### config.mk
export PLATFORM = ihp-sg13g2
export DESIGN_NAME = ndp_job_controller
export DESIGN_NICKNAME = d
export VERILOG_FILES = /design/src/rtl/ndp_ctrl_defs.sv /design/src/rtl/ndp_addr_gen.sv /design/src/rtl/ndp_job_controller.sv
export SDC_FILE = /design/constraint.sdc
export NUM_CORES = 1
export LEC_CHECK = 0
export BUFFER_PORTS_ARGS = -buffer_cell sg13g2_buf_2
export CORE_MARGIN = 22
export CORE_UTILIZATION = 59
export DETAILED_ROUTE_END_ITERATION = 8
export PLACE_DENSITY = 0.89
export SLEW_MARGIN = 10
export SYNTH_ARGS = -nofsm -noshare
export SYNTH_HDL_FRONTEND = slang
export SYNTH_SLANG_ARGS = --single-unit
### constraint.sdc
create_clock -name clk -period 2.3 [get_ports clk]
set_clock_uncertainty 0.1 [all_clocks]
set_input_delay 0.46 -clock clk [delete_from_list [all_inputs] [get_ports clk]]
set_output_delay 0.46 -clock clk [all_outputs]
set_load 0.03 [all_outputs]
### src/rtl/ndp_ctrl_defs.sv
// Shared definitions for the NDP job controller: state encodings, default
// widths and a ceiling-log2 helper for sizing index vectors.
package ndp_ctrl_defs;

  typedef enum logic [2:0] {
    ST_IDLE      = 3'd0,
    ST_CLEAR     = 3'd1,
    ST_FEED      = 3'd2,
    ST_WAIT_DONE = 3'd3,
    ST_DRAIN     = 3'd4
  } state_t;

  localparam int DEF_ADDR_BITS = 10;
  localparam int DEF_K_BITS    = 10;
  localparam int DEF_RES_ROWS  = 4;

  // Ceiling log2, never below 1 so the result can always size a vector.
  function automatic int clog2(input int value);
    int result;
    result = 0;
    while ((1 << result) < value) result++;
    return (result < 1) ? 1 : result;
  endfunction

endpackage

### src/rtl/ndp_addr_gen.sv
// Activation/weight read-address generator: latches the job bases and length,
// then walks a beat counter through the FEED phase, raising the read enable on
// the first k beats only. Addresses wrap modulo 2^ADDR_BITS.
module ndp_addr_gen
  import ndp_ctrl_defs::*;
#(
  parameter int ADDR_BITS = DEF_ADDR_BITS,
  parameter int K_BITS    = DEF_K_BITS,
  parameter int MEM_LAT   = 1
) (
  input  logic                 clk,
  input  logic                 reset,
  input  logic                 load,
  input  logic [K_BITS-1:0]    cmd_k,
  input  logic [ADDR_BITS-1:0] cmd_a_base,
  input  logic [ADDR_BITS-1:0] cmd_b_base,
  input  logic                 feed_start,
  input  logic                 feed_active,
  output logic                 feed_last,
  output logic                 mem_rd_en,
  output logic [ADDR_BITS-1:0] mem_a_addr,
  output logic [ADDR_BITS-1:0] mem_b_addr
);

  // One extra bit so k plus the read latency never overflows.
  localparam int CNT_BITS = K_BITS + 1;

  logic [K_BITS-1:0]    k_q;
  logic [ADDR_BITS-1:0] a_base_q;
  logic [ADDR_BITS-1:0] b_base_q;
  logic [CNT_BITS-1:0]  beat_q;
  logic [CNT_BITS-1:0]  beat_nxt;
  logic [CNT_BITS-1:0]  last_beat;
  logic [ADDR_BITS-1:0] beat_off;

  // Beat presented in the next cycle and the final FEED beat index.
  always_comb begin
    beat_nxt  = feed_start ? '0 : beat_q + CNT_BITS'(1);
    beat_off  = ADDR_BITS'(beat_nxt);
    last_beat = {1'b0, k_q} + CNT_BITS'(MEM_LAT - 1);
  end

  assign feed_last = feed_active && (beat_q == last_beat);

  // Latch the command, then register beat, read enable and both addresses.
  always_ff @(posedge clk) begin
    if (reset) begin
      k_q        <= '0;
      a_base_q   <= '0;
      b_base_q   <= '0;
      beat_q     <= '0;
      mem_rd_en  <= 1'b0;
      mem_a_addr <= '0;
      mem_b_addr <= '0;
    end else begin
      // NOTE: non-blocking assignments so every register samples pre-edge values.
      if (load) begin
        k_q      <= cmd_k;
        a_base_q <= cmd_a_base;
        b_base_q <= cmd_b_base;
      end
      if (feed_start || feed_active) begin
        beat_q     <= beat_nxt;
        mem_rd_en  <= (beat_nxt < {1'b0, k_q});
        mem_a_addr <= a_base_q + beat_off;
        mem_b_addr <= b_base_q + beat_off;
      end else begin
        mem_rd_en <= 1'b0;
      end
    end
  end

endmodule

### src/rtl/ndp_job_controller.sv
// Sequences one matrix-tile job through the NDP unit: accept command, clear
// the datapath, feed A/B words, wait for calc_done (with timeout), then drain
// the result rows over a valid/ready handshake. All outputs are registered.
module ndp_job_controller
  import ndp_ctrl_defs::*;
#(
  parameter int ADDR_BITS      = DEF_ADDR_BITS,
  parameter int K_BITS         = DEF_K_BITS,
  parameter int MEM_LAT        = 1,
  parameter int RES_ROWS       = DEF_RES_ROWS,
  parameter int TIMEOUT_CYCLES = 4096
) (
  input  logic                         clk,
  input  logic                         reset,
  input  logic                         cmd_valid,
  output logic                         cmd_ready,
  input  logic [K_BITS-1:0]            cmd_k,
  input  logic [ADDR_BITS-1:0]         cmd_a_base,
  input  logic [ADDR_BITS-1:0]         cmd_b_base,
  output logic                         mem_rd_en,
  output logic [ADDR_BITS-1:0]         mem_a_addr,
  output logic [ADDR_BITS-1:0]         mem_b_addr,
  output logic                         ndp_clear,
  output logic                         ndp_in_done_flag,
  input  logic                         ndp_calc_done,
  output logic                         res_valid,
  input  logic                         res_ready,
  output logic [clog2(RES_ROWS)-1:0]   res_row,
  output logic                         res_last,
  output logic                         job_done,
  output logic                         busy,
  output logic                         err_cmd,
  output logic                         err_timeout
);

  localparam int ROW_BITS = clog2(RES_ROWS);
  localparam int TO_BITS  = clog2(TIMEOUT_CYCLES);
  localparam logic [ROW_BITS-1:0] LAST_ROW = ROW_BITS'(RES_ROWS - 1);
  localparam logic [TO_BITS-1:0]  TO_LAST  = TO_BITS'(TIMEOUT_CYCLES - 1);

  state_t               state_q, state_d;
  logic [TO_BITS-1:0]   to_cnt_q, to_cnt_d;
  logic [ROW_BITS-1:0]  res_row_d;
  logic cmd_ready_d, busy_d, ndp_clear_d, in_done_d, res_valid_d, res_last_d;
  logic job_done_d, err_cmd_d, err_timeout_d;

  logic cmd_fire, accept, reject, res_fire, row_last, timeout_hit, feed_last;

  assign cmd_fire    = cmd_valid && cmd_ready;
  assign accept      = cmd_fire && (cmd_k != '0);
  assign reject      = cmd_fire && (cmd_k == '0);
  assign res_fire    = res_valid && res_ready;
  assign row_last    = (res_row == LAST_ROW);
  assign timeout_hit = (to_cnt_q == TO_LAST);

  ndp_addr_gen #(
    .ADDR_BITS (ADDR_BITS),
    .K_BITS    (K_BITS),
    .MEM_LAT   (MEM_LAT)
  ) u_addr_gen (
    .clk         (clk),
    .reset       (reset),
    .load        (accept),
    .cmd_k       (cmd_k),
    .cmd_a_base  (cmd_a_base),
    .cmd_b_base  (cmd_b_base),
    .feed_start  (state_q == ST_CLEAR),
    .feed_active (state_q == ST_FEED),
    .feed_last   (feed_last),
    .mem_rd_en   (mem_rd_en),
    .mem_a_addr  (mem_a_addr),
    .mem_b_addr  (mem_b_addr)
  );

  // State register plus the registered copies of every FSM output.
  always_ff @(posedge clk) begin
    if (reset) begin
      state_q          <= ST_IDLE;
      to_cnt_q         <= '0;
      cmd_ready        <= 1'b1;
      busy             <= 1'b0;
      ndp_clear        <= 1'b0;
      ndp_in_done_flag <= 1'b1;
      res_valid        <= 1'b0;
      res_row          <= '0;
      res_last         <= 1'b0;
      job_done         <= 1'b0;
      err_cmd          <= 1'b0;
      err_timeout      <= 1'b0;
    end else begin
      state_q          <= state_d;
      to_cnt_q         <= to_cnt_d;
      cmd_ready        <= cmd_ready_d;
      busy             <= busy_d;
      ndp_clear        <= ndp_clear_d;
      ndp_in_done_flag <= in_done_d;
      res_valid        <= res_valid_d;
      res_row          <= res_row_d;
      res_last         <= res_last_d;
      job_done         <= job_done_d;
      err_cmd          <= err_cmd_d;
      err_timeout      <= err_timeout_d;
    end
  end

  // Next-state decode; in WAIT_DONE a done beats a same-cycle timeout.
  always_comb begin
    // NOTE: every signal gets a default first so no latch is inferred.
    state_d = state_q;
    unique case (state_q)
      ST_IDLE:      if (accept) state_d = ST_CLEAR;
      ST_CLEAR:     state_d = ST_FEED;
      ST_FEED:      if (feed_last) state_d = ST_WAIT_DONE;
      ST_WAIT_DONE: begin
        if (ndp_calc_done)    state_d = ST_DRAIN;
        else if (timeout_hit) state_d = ST_IDLE;
      end
      ST_DRAIN:     if (res_fire && row_last) state_d = ST_IDLE;
      default:      state_d = ST_IDLE;
    endcase
  end

  // Output decode: values the output registers take at the next edge.
  always_comb begin
    cmd_ready_d   = (state_d == ST_IDLE);
    busy_d        = (state_d != ST_IDLE);
    ndp_clear_d   = (state_d == ST_CLEAR);
    in_done_d     = (state_d != ST_FEED);
    res_valid_d   = (state_d == ST_DRAIN);
    res_row_d     = '0;
    if ((state_q == ST_DRAIN) && (state_d == ST_DRAIN))
      res_row_d = res_fire ? res_row + ROW_BITS'(1) : res_row;
    res_last_d    = (state_d == ST_DRAIN) && (res_row_d == LAST_ROW);
    job_done_d    = (state_q == ST_DRAIN) && res_fire && row_last;
    err_cmd_d     = (state_q == ST_IDLE) && reject;
    err_timeout_d = (state_q == ST_WAIT_DONE) && !ndp_calc_done && timeout_hit;
    to_cnt_d      = '0;
    if ((state_q == ST_WAIT_DONE) && (state_d == ST_WAIT_DONE))
      to_cnt_d = to_cnt_q + TO_BITS'(1);
  end

endmodule

After elaboration in Yosys (flattened, before gate mapping)
Cells that the tools add are included.

Logic and storage cells: 71. Bits of input ports: 35. Register bits after elaboration: 88.

Reductions and logical operators: 23. $lt $le $gt $ge: 1. Bitwise gates (word level): 2. Add/sub/neg operators: 5. Multiplexer cells: 9. Equal/unequal tests: 12.

Operators with widths (number): $add A10 B10 Y10 (2); $mux W3 (5); $pmux W3 S5 (1); $logic_and A1 B1 Y1 (14); $add A12 B1 Y12 const B (1); $eq A12 B12 Y1 const B (1); $add A11 B1 Y11 const B (1); $eq A11 B10 Y1 (1); $lt A11 B10 Y1 (1); $mux W11 (1); $logic_not A10 Y1 (1); $reduce_bool A10 Y1 (1); $eq A3 B2 Y1 const B (3); $eq A3 B1 Y1 const B (2); $eq A3 B3 Y1 const B (2); $logic_not A3 Y1 (2); $eq A2 B2 Y1 const B (2); $mux W2 (2); $reduce_or A2 Y1 (2); $ne A3 B2 Y1 const B (1); $reduce_bool A3 Y1 (1); $add A2 B1 Y2 const B (1); $not A1 Y1 (2); $logic_not A1 Y1 (1); $logic_or A1 B1 Y1 (1).

Depth between registers and ports, before layout
Gate-level depths: netlist of run 1.

Depth after elaboration: 9. Mapped depth: 13. Depth with buffers taken out: 9.

Hierarchy
From an unflattened synthesis of run 1, not the netlist that was laid out.

Cell total of the unflattened synthesis: 638. Area, all modules: 9737.5 sq um.

Modules (own cells, without submodules): ndp_addr_gen (times used 1, seq. area each 3037.3 sq um, cells each 526, area each 7670.9 sq um); ndp_job_controller (times used 1, seq. area each 1224.7 sq um, cells each 112, area each 2066.6 sq um).

Worst setup path after synthesis of run 1
OpenSTA, ideal clock, no wires.

Path type: register to register. From: register u_addr_gen.beat_q[0]. To: register u_addr_gen.mem_a_addr[9]. Buffers on the path: 3. Data required time: 2.071 ns. Clock period less this slack: 1.753 ns. Stages on the path, launching flop included: 13. Setup slack: 0.547 ns. Arrival time: 1.524 ns. Library setup time: 0.129 ns. Path through: dfrbpq_1 -> buf_16 -> and4_1 -> buf_1 -> and3_1 -> mux2_1 -> buf_2 -> or2_1 -> a21oi_2 -> o21ai_1 -> a21o_1 -> mux2_1 -> o21ai_1.

Word-level cells in the longest chain between the ends: 3.

Ends and longest elaborated chain: start, declared (line ndp_addr_gen.sv:31) `logic [CNT_BITS-1:0] beat_q;`; start signal, assigned (line ndp_addr_gen.sv:63) `beat_q <= beat_nxt;`; $add A11 B1 Y11 (line ndp_addr_gen.sv:38) `beat_nxt = feed_start ? '0 : beat_q + CNT_BITS'(1);`; $mux W11 (line ndp_addr_gen.sv:38); $add A10 B10 Y10 (line ndp_addr_gen.sv:65) `mem_a_addr <= a_base_q + beat_off;`; end signal, assigned (line ndp_addr_gen.sv:65); end, declared (line ndp_addr_gen.sv:21) `output logic [ADDR_BITS-1:0] mem_a_addr,`.

Every way passes these cells. A chain may end at the register's enable or synchronous reset.

Worst setup path in the final report of run 1
From: register state_q[0]. To: register u_addr_gen.mem_b_addr[9].

Word-level cells in the longest chain between the ends: 3.

Ends and longest elaborated chain: start, declared (line ndp_job_controller.sv:41) `state_t state_q, state_d;`; start signal, assigned (line ndp_job_controller.sv:91) `state_q <= state_d;`; $eq A3 B1 Y1 (line ndp_job_controller.sv:67) `.feed_start (state_q == ST_CLEAR),`; $mux W11 (line ndp_addr_gen.sv:38); $add A10 B10 Y10 (line ndp_addr_gen.sv:66) `mem_b_addr <= b_base_q + beat_off;`; end signal, assigned (line ndp_addr_gen.sv:66); end, declared (line ndp_addr_gen.sv:22) `output logic [ADDR_BITS-1:0] mem_b_addr`.

Parallel ways exist; a longest one is shown, timed or not.

==> impl_metrics.json, run 1 <==
{
  "run_status": "finished, violations left",
  "failing_checks": "max-fanout violations",
  "ff2ff_setup_slack_ps": 160,
  "critical_path_required_ps": 2400,
  "worstPathArrival_ps": 2240,
  "tapcell.inserted": 0,
  "timing.critical_path.slowest_cell_delay_ps": 300,
  "cts_made_buffers": 17,
  "area_growth_syn_to_layout_pct": 16.6,
  "tightest_slew_ps": 363,
  "io_buffers": 66,
  "finalCritPeriodShare": 0.930,
  "detail_route.vias_per_cell": 6.00,
  "metal3_wirelength_mm": 7.25,
  "ir_drop_mv": 10.4,
  "cts_tree": "built",
  "crit_chain": "buf_1 -> nor2b_2 -> a221oi_1 -> a21oi_1 -> a22oi_1 -> nand3_1 -> nand4_1 -> nand3_1 -> and4_1 -> nor4_2",
  "postSynthAreaPerCell_sq_um": 14.8,
  "timing.reg2reg.worst_path_depth": 10,
  "initial_util": 0.600,
  "clk_tree_root_cell": "sg13g2_buf_4",
  "uppermost_signal_routing_layer_after_detailed_routing": "Metal5",
  "n_fill_cell": 775,
  "finalSetupViolCount": 0,
  "insertedDiodeCount": 0,
  "drc": 0,
  "routed-wl-metal4_mm": 1.32,
  "max_cap_viol_count": 0,
  "worstReg2RegStart": "state_q[0]",
  "drt-wirelength-per-cell_um": 22.9,
  "fp.dieH_um": 171,
  "grt_setup_unrepaired": "false",
  "place.detailed.instances": 796,
  "regArea_sq_mm": 0.00426,
  "postCtsSetupRepairBufs": 0,
  "cts.clk_slew.worst_paths_ps": 40,
  "grt_use_total": 0.0892,
  "worst-setup-path-type": "flop to flop",
  "boundaryPins": 67,
  "most_used_flip_flop_cell_after_synthesis": "sg13g2_dfrbpq_1",
  "core_sq_mm": 0.0158,
  "antenna_found_initial": 0,
  "largest_buffer_count_on_any_clock_path": 2,
  "drive_above_1_share": 0.117,
  "routedLengthmetal2_mm": 10.3,
  "die_x_um": 171,
  "multiInputGateArea_sq_mm": 0.00467,
  "cpLargestDelayFamily": "simple AND/OR/NAND/NOR gates",
  "depth_of_the_cts_h_tree": 4,
  "detailroute.via_count": 4932,
  "path_common_cell": "sg13g2_nand3_1",
  "pin_count_of_the_biggest_net_entering_global_routing": 17,
  "cts.hold.buffers_added": 0,
  "critical_path.reg2reg.endpoint": "u_addr_gen.mem_b_addr[9]",
  "slew_headroom": 0.855,
  "number_of_unique_standard_cell_types_used_by_synthesis": 37,
  "synthesis.yosys.warnings": 1,
  "fmax_ghz": 0.468,
  "routed_wl_mm": 18.9,
  "powerDensity_mw_per_mm2": 371,
  "worstHoldPathType": "input port to flop",
  "fp.dieArea_sq_mm": 0.0292,
  "finalPower_mw": 4.11,
  "grt_pass1_wl_mm": 29.8,
  "holdWs_ps": 178,
  "critPathCaptureType": "flop",
  "final-instance-count-excl-fill": 822,
  "cpMaxStageDelayCell": "sg13g2_a221oi_1",
  "critPathCapture": "u_addr_gen.mem_b_addr[9]",
  "crit_cells": 10,
  "synth.ff_latch_count": 87,
  "clock_sink_count": 87,
  "setup_total_negative_slack_ps": 0,
  "timing.critical_path.fanout_max": 8,
  "ant_nets": 0,
  "design.final.nets": 850,
  "clock_latency_ps": 340,
  "final_util": 0.700,
  "mappedNetlistArea_sq_mm": 0.00949,
  "timing.critical_path.from": "state_q[0]",
  "finalWeightedCongestion": 0.501,
  "synth_cells": 641,
  "synth_sequential_area_ratio": 0.449,
  "fanout_violations": 1,
  "total_half_perimeter_wirelength_after_legalization_and_detailed_placement_mm": 15.1,
  "drt_iter0_drc": 371,
  "report.final.hold_viol_count": 0,
  "first_global_vias": 4605,
  "worstPathBufferInverterCount": 1,
  "drtPass1Iterations": 5,
  "cts_resized": 0,
  "drv_slew": 0,
  "static-leakage-power_nw": 352,
  "final_period_minus_worst_setup_slack_ps": 2140,
  "grt-ovfl-total": 0,
  "critical_path.startpoint_type": "flop",
  "placement_rows": 33
}
metrics by stage:
| stage | cell area (sq um) | setup WS [ps] |
|---|---|---|
| finish | 11100 | 162 |
| global route | 11100 | 54.3 |
| CTS | 11100 | 240 |
| detailed placement | 10600 | 274 |
| global placement | 10600 | 389 |
| floorplan | 10100 | 547 |
routing by layer:
| layer | vias up | track usage |
|---|---|---|
| Metal3 | 243 | 0.121 |
| Metal4 | 5 | 0.00251 |
| Metal1 | 2486 | - |
| Metal5 | - | 0 |
| Metal2 | 2198 | 0.250 |
cells in the mapped netlist, drive strengths merged, types with 3 or more instances:
| cell type | instances | share of area |
|---|---|---|
| o21ai | 30 | 0.029 |
| a21oi | 70 | 0.069 |
| buf | 46 | 0.047 |
| or2 | 7 | 0.0067 |
| nor2 | 65 | 0.051 |
| nor2b | 12 | 0.012 |
| dfrbpq | 87 | 0.45 |
| nand4 | 10 | 0.011 |
| a22oi | 10 | 0.011 |
| mux2 | 4 | 0.0076 |
| nand2b | 12 | 0.011 |
| nand2 | 115 | 0.088 |
| xnor2 | 37 | 0.057 |
| inv | 19 | 0.011 |
| nand3 | 24 | 0.023 |
| and2 | 12 | 0.011 |
| nor3 | 24 | 0.024 |
| and3 | 6 | 0.0080 |
| a21o | 9 | 0.012 |
| a221oi | 3 | 0.0046 |
| xor2 | 20 | 0.031 |
| nor4 | 11 | 0.014 |
worst min path at each step:
stage                              to  cells past startpoint        start  slack (ps)
global placement          to_cnt_q[0]                      1  to_cnt_q[0]         180
detailed placement        to_cnt_q[0]                      1  to_cnt_q[0]         190
floorplan                 to_cnt_q[0]                      1  to_cnt_q[0]         170
finish              u_addr_gen.k_q[0]                      2        reset         180
CTS                 u_addr_gen.k_q[0]                      2        reset         170
global route        u_addr_gen.k_q[0]                      2        reset         160
placed cells by master (no fill, tap or decap), drive strengths merged:
cell / count
a21o: 9
a21oi: 70
a221oi: 3
a22oi: 10
and2: 12
and3: 6
and4: 2
buf: 132
dfrbpq: 87
inv: 28
mux2: 4
nand2: 115
nand2b: 12
nand3: 24
nand3b: 2
nand4: 10
nor2: 65
nor2b: 12
nor3: 24
nor4: 11
o21ai: 30
or2: 7
or3: 1
or4: 2
tiehi: 87
xnor2: 37
xor2: 20
flip-flops by register name, indices dropped and copies added, names as in the netlist, 2 cells and up:
register,cells
u_addr_gen.mem_b_addr,10
u_addr_gen.mem_a_addr,10
state_q,2
u_addr_gen.k_q,10
u_addr_gen.b_base_q,10
u_addr_gen.a_base_q,10
to_cnt_q,12
u_addr_gen.beat_q,11
res_row,2
worst reg2reg max path, delay by kind of cell (launching register included):
kind	cells	stage delay, ps
compound gates	3	610
simple gates	6	900
flops	1	230
buf+inv	1	150
report_power, final:
part,switching [mW],internal [mW]
combinational,0.536,0.291
clock,0.394,0.536
sequential,0.0841,2.27
total,1.01,3.09
logic make-up (layout without fill, tap and decap cells):
family,count (synthesis),in the layout,synth area share
simple gates,305,305,0.271
compound gates,122,122,0.126
flops,87,87,0.449
buf+inv,65,160,0.0579
xor+xnor,57,57,0.0872
mux,4,4,0.00765
other cells,1,87,0.000765
final cells by class:
type	count	share of cell area
flip-flops and latches	87	0.385
repair buffers	115	0.0864
tie cells	87	0.0571
inverters	19	0.00951
clock inverters	9	0.00443
clock buffers	17	0.0354
multi-input cells	488	0.422
Power figures use the tool's default switching activity.
==> run 2, diff against run 1 <==
Settings changed: CORE_UTILIZATION 59 to 55, PLACE_DENSITY 0.89 to 0.84.
==> impl_metrics.json, run 2 (synthesized netlist as in run 1, its figures left out) <==
{
  "critical_path.reg2reg.endpoint": "u_addr_gen.mem_b_addr[8]",
  "tightest_slew_ps": 404,
  "drv_slew": 0,
  "largest_buffer_count_on_any_clock_path": 2,
  "critPathCaptureType": "flop",
  "routed_wl_mm": 18.6,
  "finalSetupViolCount": 0,
  "cpLargestDelayFamily": "simple AND/OR/NAND/NOR gates",
  "report.final.hold_viol_count": 0,
  "failing_checks": "max-fanout violations",
  "timing.critical_path.slowest_cell_delay_ps": 250,
  "grt-ovfl-total": 0,
  "cts.clk_slew.worst_paths_ps": 40,
  "tapcell.inserted": 0,
  "fp.dieH_um": 175,
  "pin_count_of_the_biggest_net_entering_global_routing": 17,
  "setup_total_negative_slack_ps": 0,
  "run_status": "finished, violations left",
  "cpMaxStageDelayCell": "sg13g2_dfrbpq_1",
  "timing.critical_path.fanout_max": 7,
  "depth_of_the_cts_h_tree": 4,
  "worstPathBufferInverterCount": 2,
  "fmax_ghz": 0.483,
  "worst_hold_startpoint": "cmd_a_base[6]",
  "drt_iter0_drc": 331,
  "worst-setup-path-type": "flop to flop",
  "die_x_um": 175,
  "fp.dieArea_sq_mm": 0.0307,
  "slew_headroom": 0.839,
  "grt_setup_unrepaired": "false",
  "largest_reg_flops": 12,
  "first_global_vias": 4623,
  "worstHoldPathType": "input port to flop",
  "io_buffers": 66,
  "clock_latency_ps": 340,
  "finalCritPeriodShare": 0.900,
  "drive_above_1_share": 0.121,
  "worst_hold_path.num_cells": 3,
  "worstReg2RegStart": "u_addr_gen.beat_q[2]",
  "postCtsSetupRepairBufs": 0,
  "core_sq_mm": 0.0168,
  "detail_route.vias_per_cell": 5.77,
  "finalWorstSetupSlack_ps": 229,
  "final_common_cell": "sg13g2_nand2_1",
  "placement_rows": 34,
  "boundaryPins": 67,
  "grt_use_total": 0.0827,
  "n_fill_cell": 856,
  "clock_sink_count": 87,
  "cts.hold.buffers_added": 0,
  "design.final.nets": 844,
  "initial_util": 0.563,
  "drt-wirelength-per-cell_um": 22.8,
  "insertedDiodeCount": 0,
  "drc": 0,
  "finalPower_mw": 4.10,
  "pre_cts_ws_ps": 307,
  "powerDensity_mw_per_mm2": 372,
  "grt_pass1_wl_mm": 29.5,
  "final_cell_area_sq_mm": 0.0110,
  "antenna_found_initial": 0,
  "worstPathArrival_ps": 2180,
  "whs_endpoint": "u_addr_gen.a_base_q[6]",
  "detailroute.via_count": 4707,
  "fanout_violations": 1,
  "cts_resized": 0,
  "ir_drop_mv": 4.69,
  "max_cap_viol_count": 0,
  "area_growth_syn_to_layout_pct": 16.2,
  "cts_tree": "built",
  "layout.cells.most_common_list": "sg13g2_nand2_1, sg13g2_dfrbpq_1, sg13g2_tiehi",
  "top_register": "to_cnt_q",
  "final_period_minus_worst_setup_slack_ps": 2070,
  "ff2ff_setup_slack_ps": 230,
  "critical_path.startpoint_type": "flop",
  "top_regs": "to_cnt_q x12, u_addr_gen.beat_q x11",
  "static-leakage-power_nw": 415,
  "finalWeightedCongestion": 0.514,
  "crit_chain": "buf_1 -> buf_1 -> a21oi_1 -> o21ai_1 -> a21oi_1 -> a22oi_1 -> nand3_1 -> nand4_1 -> nand3_1 -> nor3_1 -> nor3_2",
  "cts_made_buffers": 17,
  "critical_path_required_ps": 2410,
  "drtPass1Iterations": 4,
  "ant_nets": 0,
  "total_half_perimeter_wirelength_after_legalization_and_detailed_placement_mm": 15.0,
  "timing.reg2reg.worst_path_depth": 11,
  "cell_area_after_placement_sq_mm": 0.0106,
  "clk_tree_root_cell": "sg13g2_buf_4"
}
## run 2: cell types whose count changed in the layout (fill, tap and decap cells not counted)
cell and change:
sg13g2_buf_1 -9, sg13g2_buf_2 +3
## run 2: worst max path at each step
stage	from	to	slack, ps	cells after the start
4_1_cts	u_addr_gen.beat_q[2]	u_addr_gen.mem_a_addr[7]	290	11
3_3_place_gp	u_addr_gen.beat_q[1]	u_addr_gen.mem_b_addr[9]	380	9
5_1_grt	u_addr_gen.beat_q[2]	u_addr_gen.mem_b_addr[8]	90	11
2_1_floorplan	u_addr_gen.beat_q[0]	u_addr_gen.mem_a_addr[9]	550	12
3_5_place_dp	u_addr_gen.beat_q[2]	u_addr_gen.mem_a_addr[8]	310	11
6_report	u_addr_gen.beat_q[2]	u_addr_gen.mem_b_addr[8]	230	11
## run 2: cell type report
type / instances / area, sq um / area share
Multi-Input combinational cell: 488 / 4670 / 0.423
Sequential cell: 87 / 4260 / 0.387
Timing Repair Buffer: 109 / 918 / 0.0833
Tie cell: 87 / 631 / 0.0573
Clock buffer: 17 / 392 / 0.0355
Inverter: 19 / 105 / 0.00954
Clock inverter: 9 / 49.0 / 0.00444
## run 2: worst reg2reg max path, delay by kind of cell (launching register included)
kind | cells | stage delay [ps]
DFF | 1 | 250
AOI/OAI and AO/OA | 4 | 450
and+or+nand+nor | 5 | 810
buffers and inverters | 2 | 340
## run 2: layer usage
| layer | vias to the layer above | routed length (um) | GRT usage |
|---|---|---|---|
| Metal5 | - | 2 | 0 |
| Metal4 | 2 | 1030 | 0.00192 |
| Metal3 | 179 | 7170 | 0.113 |
| Metal2 | 2055 | 10400 | 0.230 |
| Metal1 | 2471 | - | - |
## run 2: metrics by stage
step | std cells | utilization | hold slack (ps)
6_report | 816 | 0.655 | 190
5_1_grt | 816 | 0.655 | 161
4_1_cts | 816 | 0.655 | 172
3_5_place_dp | 790 | 0.629 | 193
3_3_place_gp | 790 | 0.629 | 184
2_1_floorplan | 727 | - | 170
## run 2: report_power, final
group | total (mW) | internal [mW] | switching (mW)
registers | 2.35 | 2.26 | 0.0846
logic | 0.816 | 0.288 | 0.528
clock network | 0.937 | 0.537 | 0.400
total | 4.10 | 3.09 | 1.01
==> run 3, diff against run 2 <==
Settings changed: CORE_MARGIN 22 to not set, REMOVE_ABC_BUFFERS set to 1.
==> impl_metrics.json, run 3 (synthesized netlist as in run 1, its figures left out) <==
{
  "detail_route.vias_per_cell": 5.86,
  "grt_setup_unrepaired": "false",
  "slew_headroom": 0.840,
  "insertedDiodeCount": 0,
  "antenna_found_initial": 0,
  "drv_slew": 0,
  "cts.clk_slew.worst_paths_ps": 40,
  "cts.hold.buffers_added": 0,
  "ir_drop_mv": 4.53,
  "grt_use_total": 0.0951,
  "pre_cts_ws_ps": 302,
  "max_cap_viol_count": 0,
  "largest_buffer_count_on_any_clock_path": 2,
  "critical_path_required_ps": 2420,
  "finalCritPeriodShare": 0.896,
  "area_growth_syn_to_layout_pct": 16.3,
  "fmax_ghz": 0.485,
  "top_register": "to_cnt_q",
  "initial_util": 0.563,
  "worstHoldPathType": "input port to flop",
  "drt_iter0_drc": 337,
  "powerDensity_mw_per_mm2": 374,
  "failing_checks": "max-fanout violations",
  "final_common_cell": "sg13g2_nand2_1",
  "drtPass1Iterations": 5,
  "finalSetupViolCount": 0,
  "io_buffers": 66,
  "tightest_slew_ps": 400,
  "holdWs_ps": 191,
  "postCtsSetupRepairBufs": 0,
  "placement_rows": 34,
  "drive_above_1_share": 0.117,
  "cts_made_buffers": 17,
  "final_period_minus_worst_setup_slack_ps": 2060,
  "top_regs": "to_cnt_q x12, u_addr_gen.beat_q x11",
  "depth_of_the_cts_h_tree": 4,
  "run_status": "finished, violations left",
  "fp.dieH_um": 166,
  "layout.cells.most_common_list": "sg13g2_nand2_1, sg13g2_dfrbpq_1, sg13g2_tiehi",
  "grt_pass1_wl_mm": 30.9,
  "critPathCaptureType": "flop",
  "clock_latency_ps": 340,
  "routed_wl_mm": 19.0,
  "pin_count_of_the_biggest_net_entering_global_routing": 17,
  "worstPathArrival_ps": 2180,
  "clk_tree_root_cell": "sg13g2_buf_4",
  "die_x_um": 166,
  "finalWorstSetupSlack_ps": 238,
  "critical_path.startpoint_type": "flop",
  "drt-wirelength-per-cell_um": 23.2,
  "fp.dieArea_sq_mm": 0.0277,
  "ant_nets": 0,
  "report.final.hold_viol_count": 0,
  "detailroute.via_count": 4795,
  "finalWeightedCongestion": 0.497,
  "grt-ovfl-total": 0,
  "clock_sink_count": 87,
  "cts_tree": "built",
  "cts_resized": 0,
  "first_global_vias": 4768,
  "timing.critical_path.fanout_max": 8,
  "core_sq_mm": 0.0168,
  "drc": 0,
  "fanout_violations": 1,
  "setup_total_negative_slack_ps": 0,
  "largest_reg_flops": 12,
  "static-leakage-power_nw": 413,
  "total_half_perimeter_wirelength_after_legalization_and_detailed_placement_mm": 15.3,
  "tapcell.inserted": 0,
  "design.final.nets": 846,
  "boundaryPins": 67,
  "worst-setup-path-type": "flop to flop"
}
[run 3: cell count changes in the layout (fill, tap and decap cells not counted), sizes merged]
| cell | change |
|---|---|
| buf | +2 |
[run 3: routing by layer]
layer / global-route usage / routed length (um)
Metal3: 0.135 / 7680
Metal5: 0 / 64
Metal2: 0.255 / 10100
Metal4: 0.00540 / 1120
[run 3: stage by stage]
step | cells | power (mW) | cell area [sq um] | util
finish | 818 | 4.13 | 11000 | 0.655
global route | 818 | 4.31 | 11000 | 0.655
CTS | 818 | 4.15 | 11000 | 0.655
detailed placement | 792 | 3.20 | 10600 | 0.629
global placement | 792 | 3.17 | 10600 | 0.629
floorplan | 681 | 2.86 | 9670 | -
[run 3: critical path, cell delays in order (launching register included)]
cell	delay, ps
sg13g2_dfrbpq_1	220
sg13g2_buf_1	160
sg13g2_nand2_1	140
sg13g2_o21ai_1	90
sg13g2_a221oi_1	300
sg13g2_a22oi_1	180
sg13g2_a22oi_1	230
sg13g2_nand4_1	170
sg13g2_nand3_1	120
sg13g2_and4_1	190
sg13g2_nor4_2	40
[run 3: final cells by class]
cell class                      count  area, sq um
Clock buffer                       17          392
Clock inverter                      9         49.0
Fill cell                         860         5810
Inverter                           19          105
Multi-Input combinational cell    488         4670
Sequential cell                    87         4260
Tie cell                           87          631
Timing Repair Buffer              111          927
[run 3: worst paths after layout]
kind	depth (start not counted)	slack [ps]	from	end
worst max-delay path	10	240	u_addr_gen.beat_q[0]	u_addr_gen.mem_b_addr[9]
worst max register to register	10	240	u_addr_gen.beat_q[0]	u_addr_gen.mem_b_addr[9]
worst min register to register	1	200	to_cnt_q[0]	to_cnt_q[0]
worst min-delay path	3	190	cmd_a_base[5]	u_addr_gen.a_base_q[5]
[run 3: power by group]
| part | total, mW | internal (mW) | switching [mW] |
|---|---|---|---|
| Sequential | 2.34 | 2.26 | 0.0795 |
| Clock | 0.944 | 0.536 | 0.407 |
| Combinational | 0.838 | 0.290 | 0.548 |
| Total | 4.13 | 3.09 | 1.03 |
